### src/rtl/butterfly_pipe_pkg.sv
// Shared defaults, butterfly mode encoding and the rounding-constant helper for butterfly_pipe.
package butterfly_pipe_pkg;

    localparam int DATA_W_DEF    = 16;
    localparam int TW_W_DEF      = 16;
    localparam int TW_ADDR_W_DEF = 3;

    typedef enum logic {
        MODE_DIT = 1'b0,
        MODE_DIF = 1'b1
    } mode_e;

    // Value added ahead of an arithmetic right shift by `shift` so the shift rounds half up.
    function automatic int round_const(input int shift);
        return (shift > 0) ? (1 << (shift - 1)) : 0;
    endfunction

endpackage

### src/rtl/twiddle_rom.sv
// Twiddle table W_k = exp(-j*pi*k/2**TW_ADDR_W) in Q1.(TW_W-1), built at elaboration.
// The read is registered (one-cycle latency) and only advances when ce is high.
module twiddle_rom
    import butterfly_pipe_pkg::*;
#(
    parameter int TW_W      = TW_W_DEF,
    parameter int TW_ADDR_W = TW_ADDR_W_DEF
) (
    input  logic                   clk,
    input  logic                   ce,
    input  logic [TW_ADDR_W-1:0]   addr,
    output logic signed [TW_W-1:0] w_re,
    output logic signed [TW_W-1:0] w_im
);

    localparam int  N   = 2 ** TW_ADDR_W;
    localparam real PI  = 3.14159265358979323846;
    localparam real AMP = real'((1 << (TW_W - 1)) - 1);

    function automatic int round_real(input real x);
        return (x >= 0.0) ? $rtoi(x + 0.5) : -$rtoi(0.5 - x);
    endfunction

    logic signed [TW_W-1:0] tab_re [N];
    logic signed [TW_W-1:0] tab_im [N];

    // Full-scale is 2**(TW_W-1)-1 so that W_0 = 1 stays representable.
    for (genvar k = 0; k < N; k++) begin : g_tab
        localparam real ANG = PI * real'(k) / real'(N);
        localparam int  RE  = round_real(AMP * $cos(ANG));
        localparam int  IM  = round_real(-AMP * $sin(ANG));
        assign tab_re[k] = TW_W'(RE);
        assign tab_im[k] = TW_W'(IM);
    end

    always_ff @(posedge clk) begin
        if (ce) begin
            w_re <= tab_re[addr];
            w_im <= tab_im[addr];
        end
    end

endmodule

### src/rtl/butterfly_pipe.sv
// Pipelined radix-2 complex butterfly, DIT or DIF selected per sample, fixed 4-cycle latency.
// Define BUTTERFLY_SAT_EN to saturate results and drive the sticky o_ovf flag; otherwise results wrap.
module butterfly_pipe
    import butterfly_pipe_pkg::*;
#(
    parameter int DATA_W    = DATA_W_DEF,
    parameter int TW_W      = TW_W_DEF,
    parameter int TW_ADDR_W = TW_ADDR_W_DEF
) (
    input  logic                     clk,
    input  logic                     rst,
    input  logic                     i_ce,
    input  logic                     i_valid,
    input  logic                     i_mode,
    input  logic                     i_scale,
    input  logic [TW_ADDR_W-1:0]     twiddle_num,
    input  logic signed [DATA_W-1:0] i_data_ra,
    input  logic signed [DATA_W-1:0] i_data_ca,
    input  logic signed [DATA_W-1:0] i_data_rb,
    input  logic signed [DATA_W-1:0] i_data_cb,
    output logic signed [DATA_W-1:0] o_data_ra,
    output logic signed [DATA_W-1:0] o_data_ca,
    output logic signed [DATA_W-1:0] o_data_rb,
    output logic signed [DATA_W-1:0] o_data_cb,
    output logic                     o_valid,
    output logic                     o_ovf
);

    localparam int XW = DATA_W + 1;
    localparam int PW = XW + TW_W + 1;
    localparam int MW = DATA_W + 3;
    localparam int SW = DATA_W + 4;
    localparam logic signed [PW-1:0] PROD_RND = PW'(round_const(TW_W - 1));

    function automatic logic signed [SW-1:0] half_up(input logic signed [SW-1:0] v);
        logic signed [SW:0] t;
        t = (SW+1)'(v) + (SW+1)'(1);
        return SW'(t >>> 1);
    endfunction

`ifdef BUTTERFLY_SAT_EN
    localparam logic signed [SW-1:0] MAX_S = {{(SW-DATA_W+1){1'b0}}, {(DATA_W-1){1'b1}}};
    localparam logic signed [SW-1:0] MIN_S = ~MAX_S;

    function automatic logic over(input logic signed [SW-1:0] v);
        return (v > MAX_S) || (v < MIN_S);
    endfunction
`endif

    function automatic logic signed [DATA_W-1:0] narrow(input logic signed [SW-1:0] v);
`ifdef BUTTERFLY_SAT_EN
        if (v > MAX_S) return MAX_S[DATA_W-1:0];
        if (v < MIN_S) return MIN_S[DATA_W-1:0];
`endif
        return DATA_W'(v);
    endfunction

    logic signed [TW_W-1:0]   w_re_p0, w_im_p0, w_re_p1, w_im_p1;
    logic signed [DATA_W-1:0] a_re_p0, a_im_p0, b_re_p0, b_im_p0;
    mode_e                    mode_p0, mode_p1, mode_p2;
    logic                     scale_p0, scale_p1, scale_p2;
    logic                     vld_p0, vld_p1, vld_p2;
    logic signed [XW-1:0]     x_re, x_im, y_re, y_im;
    logic signed [XW-1:0]     x_re_p1, x_im_p1, y_re_p1, y_im_p1;
    logic signed [PW-1:0]     prod_re, prod_im;
    logic signed [MW-1:0]     m_re_p2, m_im_p2;
    logic signed [XW-1:0]     y_re_p2, y_im_p2;
    logic signed [SW-1:0]     sa_re, sa_im, sb_re, sb_im;

    twiddle_rom #(
        .TW_W      (TW_W),
        .TW_ADDR_W (TW_ADDR_W)
    ) u_twiddle_rom (
        .clk  (clk),
        .ce   (i_ce),
        .addr (twiddle_num),
        .w_re (w_re_p0),
        .w_im (w_im_p0)
    );

    // p0 -> p1: DIT forwards A and B; DIF forms A+B and A-B (optionally halved) ahead of the multiply
    always_comb begin
        x_re = XW'(b_re_p0);
        x_im = XW'(b_im_p0);
        y_re = XW'(a_re_p0);
        y_im = XW'(a_im_p0);
        if (mode_p0 == MODE_DIF) begin
            y_re = XW'(a_re_p0) + XW'(b_re_p0);
            y_im = XW'(a_im_p0) + XW'(b_im_p0);
            x_re = XW'(a_re_p0) - XW'(b_re_p0);
            x_im = XW'(a_im_p0) - XW'(b_im_p0);
            if (scale_p0) begin
                y_re = XW'(half_up(SW'(y_re)));
                y_im = XW'(half_up(SW'(y_im)));
                x_re = XW'(half_up(SW'(x_re)));
                x_im = XW'(half_up(SW'(x_im)));
            end
        end
    end

    // p1 -> p2: full-precision complex product, rounding constant folded in before the shift
    always_comb begin
        prod_re = PW'(x_re_p1) * PW'(w_re_p1) - PW'(x_im_p1) * PW'(w_im_p1) + PROD_RND;
        prod_im = PW'(x_re_p1) * PW'(w_im_p1) + PW'(x_im_p1) * PW'(w_re_p1) + PROD_RND;
    end

    // p2 -> output: DIT post-add (optionally halved); DIF results were finished upstream
    always_comb begin
        sa_re = SW'(y_re_p2) + SW'(m_re_p2);
        sa_im = SW'(y_im_p2) + SW'(m_im_p2);
        sb_re = SW'(y_re_p2) - SW'(m_re_p2);
        sb_im = SW'(y_im_p2) - SW'(m_im_p2);
        if (scale_p2) begin
            sa_re = half_up(sa_re);
            sa_im = half_up(sa_im);
            sb_re = half_up(sb_re);
            sb_im = half_up(sb_im);
        end
        if (mode_p2 == MODE_DIF) begin
            sa_re = SW'(y_re_p2);
            sa_im = SW'(y_im_p2);
            sb_re = SW'(m_re_p2);
            sb_im = SW'(m_im_p2);
        end
    end

    always_ff @(posedge clk) begin
        if (rst) begin
            vld_p0 <= 1'b0;
            vld_p1 <= 1'b0;
            vld_p2 <= 1'b0;
        end else if (i_ce) begin
            vld_p0 <= i_valid;
            vld_p1 <= vld_p0;
            vld_p2 <= vld_p1;
        end
    end

    always_ff @(posedge clk) begin
        if (i_ce) begin
            a_re_p0  <= i_data_ra;
            a_im_p0  <= i_data_ca;
            b_re_p0  <= i_data_rb;
            b_im_p0  <= i_data_cb;
            mode_p0  <= mode_e'(i_mode);
            scale_p0 <= i_scale;

            x_re_p1  <= x_re;
            x_im_p1  <= x_im;
            y_re_p1  <= y_re;
            y_im_p1  <= y_im;
            w_re_p1  <= w_re_p0;
            w_im_p1  <= w_im_p0;
            mode_p1  <= mode_p0;
            scale_p1 <= scale_p0;

            m_re_p2  <= MW'(prod_re >>> (TW_W - 1));
            m_im_p2  <= MW'(prod_im >>> (TW_W - 1));
            y_re_p2  <= y_re_p1;
            y_im_p2  <= y_im_p1;
            mode_p2  <= mode_p1;
            scale_p2 <= scale_p1;
        end
    end

    always_ff @(posedge clk) begin
        if (rst) begin
            o_valid   <= 1'b0;
            o_data_ra <= '0;
            o_data_ca <= '0;
            o_data_rb <= '0;
            o_data_cb <= '0;
        end else if (i_ce) begin
            o_valid <= vld_p2;
            if (vld_p2) begin
                o_data_ra <= narrow(sa_re);
                o_data_ca <= narrow(sa_im);
                o_data_rb <= narrow(sb_re);
                o_data_cb <= narrow(sb_im);
            end
        end
    end

`ifdef BUTTERFLY_SAT_EN
    always_ff @(posedge clk) begin
        if (rst) begin
            o_ovf <= 1'b0;
        end else if (i_ce && vld_p2 &&
                     (over(sa_re) || over(sa_im) || over(sb_re) || over(sb_im))) begin
            o_ovf <= 1'b1;
        end
    end
`else
    assign o_ovf = 1'b0;
`endif

endmodule

### config.mk
export PLATFORM = asap7
export DESIGN_NAME = butterfly_pipe
export DESIGN_NICKNAME = d
export VERILOG_FILES = /design/src/rtl/butterfly_pipe_pkg.sv /design/src/rtl/twiddle_rom.sv /design/src/rtl/butterfly_pipe.sv
export SDC_FILE = /design/constraint.sdc
export NUM_CORES = 2
export LEC_CHECK = 0
export ABC_AREA = 1
export BUFFER_PORTS_ARGS = -buffer_cell BUFx2_ASAP7_75t_R
export CAP_MARGIN = 20
export CORE_MARGIN = 0.5
export CORE_UTILIZATION = 55
export CORNER = TC
export CTS_CLUSTER_DIAMETER = 10
export DETAILED_ROUTE_END_ITERATION = 16
export GPL_ROUTABILITY_DRIVEN = 0
export PLACE_DENSITY = 0.77
export SYNTH_ARGS = -nofsm -noshare
export SYNTH_HDL_FRONTEND = slang
export SYNTH_HIERARCHICAL = 1
export SYNTH_MINIMUM_KEEP_SIZE = 0
export SYNTH_SLANG_ARGS = --single-unit
### constraint.sdc
# times in ps, capacitances in fF
create_clock -name clk -period 1870 [get_ports clk]
set_input_delay 93.5 -clock clk [delete_from_list [all_inputs] [get_ports clk]]
set_output_delay 93.5 -clock clk [all_outputs]
set_load 5 [all_outputs]
# Yosys cells after proc, flatten, opt, wreduce, memory -nomap -nowiden
# Memory sizes are Yosys's and may differ from the RTL's. A register that Yosys moved wholly into a read port is not among the register bits.
# Index checks and enable logic that the tools add are counted.
# word_totals
ff_bits	306
latch_bits	0
ram_bits	0
romBits	256
input_bits	73
output_inout_bits	66
wordCells	72
n_memories	2
# classes
addsub	20
mul	4
div	0
n_lt_le_gt_ge	0
n_eq_ne	0
shift	0
muxes	16
n_bitwise	1
reduce_logical	1
# memory_table
name	words	width	rd	rd_clocked_by_memory_dff	write_ports	line	rtl
(name not given)	8	16	1	1	0	twiddle_rom.sv:38	w_re <= tab_re[addr];
(name not given)	8	16	1	1	0	twiddle_rom.sv:39	w_im <= tab_im[addr];
# ops
operator	count
17-bit two-way mux	8
17-bit by 16-bit multiplier with 32-bit output	4
16-bit two-way mux	8
17-bit by 2-bit adder with 18-bit output (second input constant)	4
17-bit by 2-bit adder with 17-bit output (second input constant)	4
32-bit by 16-bit adder with 32-bit output (second input constant)	2
16-bit by 16-bit adder with 17-bit output	2
17-bit adder	2
16-bit by 16-bit subtractor with 17-bit output	2
17-bit subtractor	2
32-bit adder	1
32-bit subtractor	1
3-bit inverter with 4-bit output	1
2-bit AND reduction	1

# Depth between registers and ports, before layout
# logic_depth
ltp_word	4
mapped_depth	34
ltp_nobuf	32

# By module
# Netlist, hierarchy kept.
# by_module_without_submodules
mod	n_inst	cells_each	area_per_inst_um2	seq_area_each_um2
butterfly_pipe	1	7978	857.144	89.230
twiddle_rom	1	127	15.892	5.832

# Worst setup path after synthesis
# OpenSTA, ideal clock, no wires.
# synth_timing
path_kind	register -> register
from	register w_im_p1[3]
to	register m_re_p2[16]
setup_ps	21.1
t_arrival_ps	1020.1
required_ps	1848.9
path_slack_ps	828.8
path_stages_with_launch	34
n_path_buf	1
synth_period_minus_slack_ps	1041.2
cell_sequence	DFFHQNx1 INVx1 NAND2x1 AND2x2 NOR2x1 AO21x1 BUFx3 INVx1 AO21x1 AO21x1 OAI21x1 FAx1 INVx1 FAx1 INVx1 FAx1 INVx1 FAx1 INVx1 FAx1 INVx1 FAx1 NOR2x1 INVx1 AND2x2 NAND2x1 NOR2x1 AO221x1 AO21x1 AOI21x1 INVx1 NAND3x1 NAND2x1 AOI21x1
# synth_between
elab_chain_len	3
# synth_rtl
item	line	rtl
from (decl)	butterfly_pipe.sv:58	logic signed [TW_W-1:0] w_re_p0, w_im_p0, w_re_p1, w_im_p1;
from (signal assigned)	butterfly_pipe.sv:153	w_im_p1 <= w_im_p0;
17-bit by 16-bit multiplier with 32-bit output	butterfly_pipe.sv:103	prod_re = PW'(x_re_p1) * PW'(w_re_p1) - PW'(x_im_p1) * PW'(w_im_p1) + PROD_RND;
32-bit subtractor	butterfly_pipe.sv:103	
32-bit by 16-bit adder with 32-bit output	butterfly_pipe.sv:103	
to (signal assigned)	butterfly_pipe.sv:157	m_re_p2 <= MW'(prod_re >>> (TW_W - 1));
to (decl)	butterfly_pipe.sv:66	logic signed [MW-1:0] m_re_p2, m_im_p2;
# No other way between the ends.
# A chain may end at the register's enable or synchronous reset.

# Final worst setup path
# layout_timing
from	register w_im_p1[2]
to	register m_re_p2[16]
# The elaborated chain is that of the path after synthesis.

==> results_dict.tcl <==
set metrics [dict create \
    min_path_type "in -> reg" \
    fmax_mhz 766 \
    numCtsBuffers 25 \
    tns_ps 0 \
    cp.required_ps 1952 \
    hpwl_mm 16.6 \
    status "finished clean" \
    cts_buffer_depth 3 \
    r2r_start "w_im_p1[2]$_DFFE_PP_" \
    vias 61600 \
    cap_violations 0 \
    yosysWarningCount 33 \
    postRouteAntennaNets 0 \
    synth_top_area_share 0.260 \
    ys_types 46 \
    setup_viol 0 \
    postSynthCellCount 8105 \
    rsz0062_at_grt "false" \
    slowest_delay_ps 117 \
    cts_tree "done" \
    portBuffers 137 \
    final_util 0.563 \
    hold-path-cell-count 2 \
    synth-main-ff-cell "DFFHQNx1" \
    r2r-end "m_re_p2[16]$_DFFE_PP_" \
    worstSetupStartpointType "register" \
    avgSynthCellArea_um2 0.108 \
    timing.hold.ws_ps 5.37 \
    finalHoldViolCount 0 \
    synthesis.nets 9290 \
    initial_core_util 0.553 \
    cp_max_fo 23 \
    r2r_cells 32 \
    drc 0 \
    firstDrtPassIters 5 \
    wl_mm 20.8 \
    hold_path_end "a_re_p0[2]$_DFFE_PP_" \
    num_rows 147 \
    fin_nets 9201 \
    r2r_slack_ps 565 \
    die-area_um2 1670 \
    root_buffer "BUFx8" \
    clkLatencyLatePin_ps 108 \
    drv_slew 0 \
    initialDrtViolationCount 1302 \
    hold_start "i_data_ra[2]" \
    post-route-period-util 0.698 \
    worst_slew_pin_slew_ps 260 \
    grt_use_total 0.153 \
    async_flop_share 0 \
    die_h_um 40.8 \
    ys_ff_latch 326 \
    fin_crit_ps 1305 \
    grt_max_degree 89 \
    first_global_vias 59000 \
    die_x_um 40.8 \
    grt_first_pass_wirelength_mm 32.2 \
    end_kind "register" \
    drive_gt1_frac 0.185 \
    crit_slowest_cell "INVx1" \
    cp_common_cell "INVx1" \
    overflow 0 \
    wl_per_cell_um 2.48 \
    netlist_area_um2 873 \
    ios 139 \
    cts_sinks 326 \
    antenna_cells_inserted 0 \
    syn2layout_area_growth_pct 1.84 \
    core_um2 1580 \
    maxSlewHeadroom 0.187 \
    vias_per_cell 7.33 \
    synth_common_cells "2266 x INVx1, 1314 x NOR2x1, 1112 x FAx1" \
    path_clk_slew_ps 19 \
    yosys-top-cells-area "FAx1 26%, NOR2x1 13%, INVx1 11%" \
    cts_max_level 1 \
    fin_worst_skew_ps 15.4 \
    yosysMostFrequentCell "INVx1" \
    ys_seq_area_frac 0.109 \
    startpoint "w_im_p1[2]$_DFFE_PP_" \
    cp.arrival_ps 1387 \
    yosysTopAreaCell "FAx1" \
    criticalPathCategory "reg -> reg" \
]
[stage by stage]
stage          worst slack, ps  instances  instance area [um^2]
2_1_floorplan              829       8105                   873
5_1_grt                    517       8403                   889
6_report                   565       8403                   889
4_1_cts                    586       8398                   889
3_5_place_dp               597       8309                   873
3_3_place_gp               610       8309                   873
[flip-flops by register name, summed over array words and instances (netlist names), 17 cells and up]
register,count
y_im_p1,17
x_re_p1,17
y_im_p2,17
x_im_p1,17
m_im_p2,17
y_re_p1,17
m_re_p2,17
y_re_p2,17
[repair_timing]
action,CTS,global route
gates resized for setup,0,0
hold endpoints to repair,43,5
setup buffers,0,0
hold buffers,43,5
[cell type report]
cell class | count | area (um^2)
clock buffer | 30 | 8.12
tap | 368 | 10.7
multi-input combinational | 5097 | 647
clock inverter | 16 | 4.88
inverter | 2283 | 100
sequential | 326 | 95.5
timing repair buffer | 281 | 22.1
fill | 7964 | 691
tie | 2 | 0.0875
[metal layers]
layer / vias to the layer above / track usage / wire length [um]
M1: 20900 / - / -
M4: 578 / 0.0548 / 3510
M5: 29 / 0.0362 / 872
M7: - / 0.000498 / 9
M6: 2 / 0.000678 / 29
M2: 34700 / 0.332 / 5820
M3: 5396 / 0.324 / 10600
[worst max path at each step]
stage / slack [ps] / to / cells after the start
after floorplan: 829 / m_re_p2[16]$_DFFE_PP_ / 33
after global placement: 610 / m_re_p2[16]$_DFFE_PP_ / 32
after CTS: 586 / m_re_p2[16]$_DFFE_PP_ / 32
final: 565 / m_re_p2[16]$_DFFE_PP_ / 32
after global routing: 517 / m_re_p2[16]$_DFFE_PP_ / 32
after detailed placement: 597 / m_re_p2[16]$_DFFE_PP_ / 32
[worst max-delay path: cells and delay by family, from the launching register on]
family          cells  cell delay, ps
buf+inv            10             360
flops               1              51
fa+ha+maj           6             355
compound gates      8             288
simple gates        8             208
[cell usage in the layout (no fill, tap or decap), types with 65 or more instances in the layout]
master,count
NOR2x1,1314
BUFx3,94
DFFHQNx1,296
XNOR2x2,98
AOI21x1,145
AO21x1,521
BUFx2,187
AO32x1,65
FAx1,1112
AND2x2,264
XOR2x2,542
OAI21x1,120
INVx1,2260
OA21x2,117
NAND2x1,419
[kinds of logic (layout without fill, tap and decap cells)]
| family | after synthesis | count (layout) | share of synthesized area |
|---|---|---|---|
| xor+xnor | 649 | 649 | 0.119 |
| other cells | 2 | 2 | 0.000100 |
| simple gates | 2175 | 2175 | 0.221 |
| buf+inv | 2680 | 2610 | 0.150 |
| flops | 326 | 326 | 0.109 |
| fa+ha+maj | 1128 | 1128 | 0.262 |
| compound gates | 1145 | 1145 | 0.139 |
Power is not shown: default switching activity piles up to over one toggle a cycle in this logic, so the estimate is an artifact.
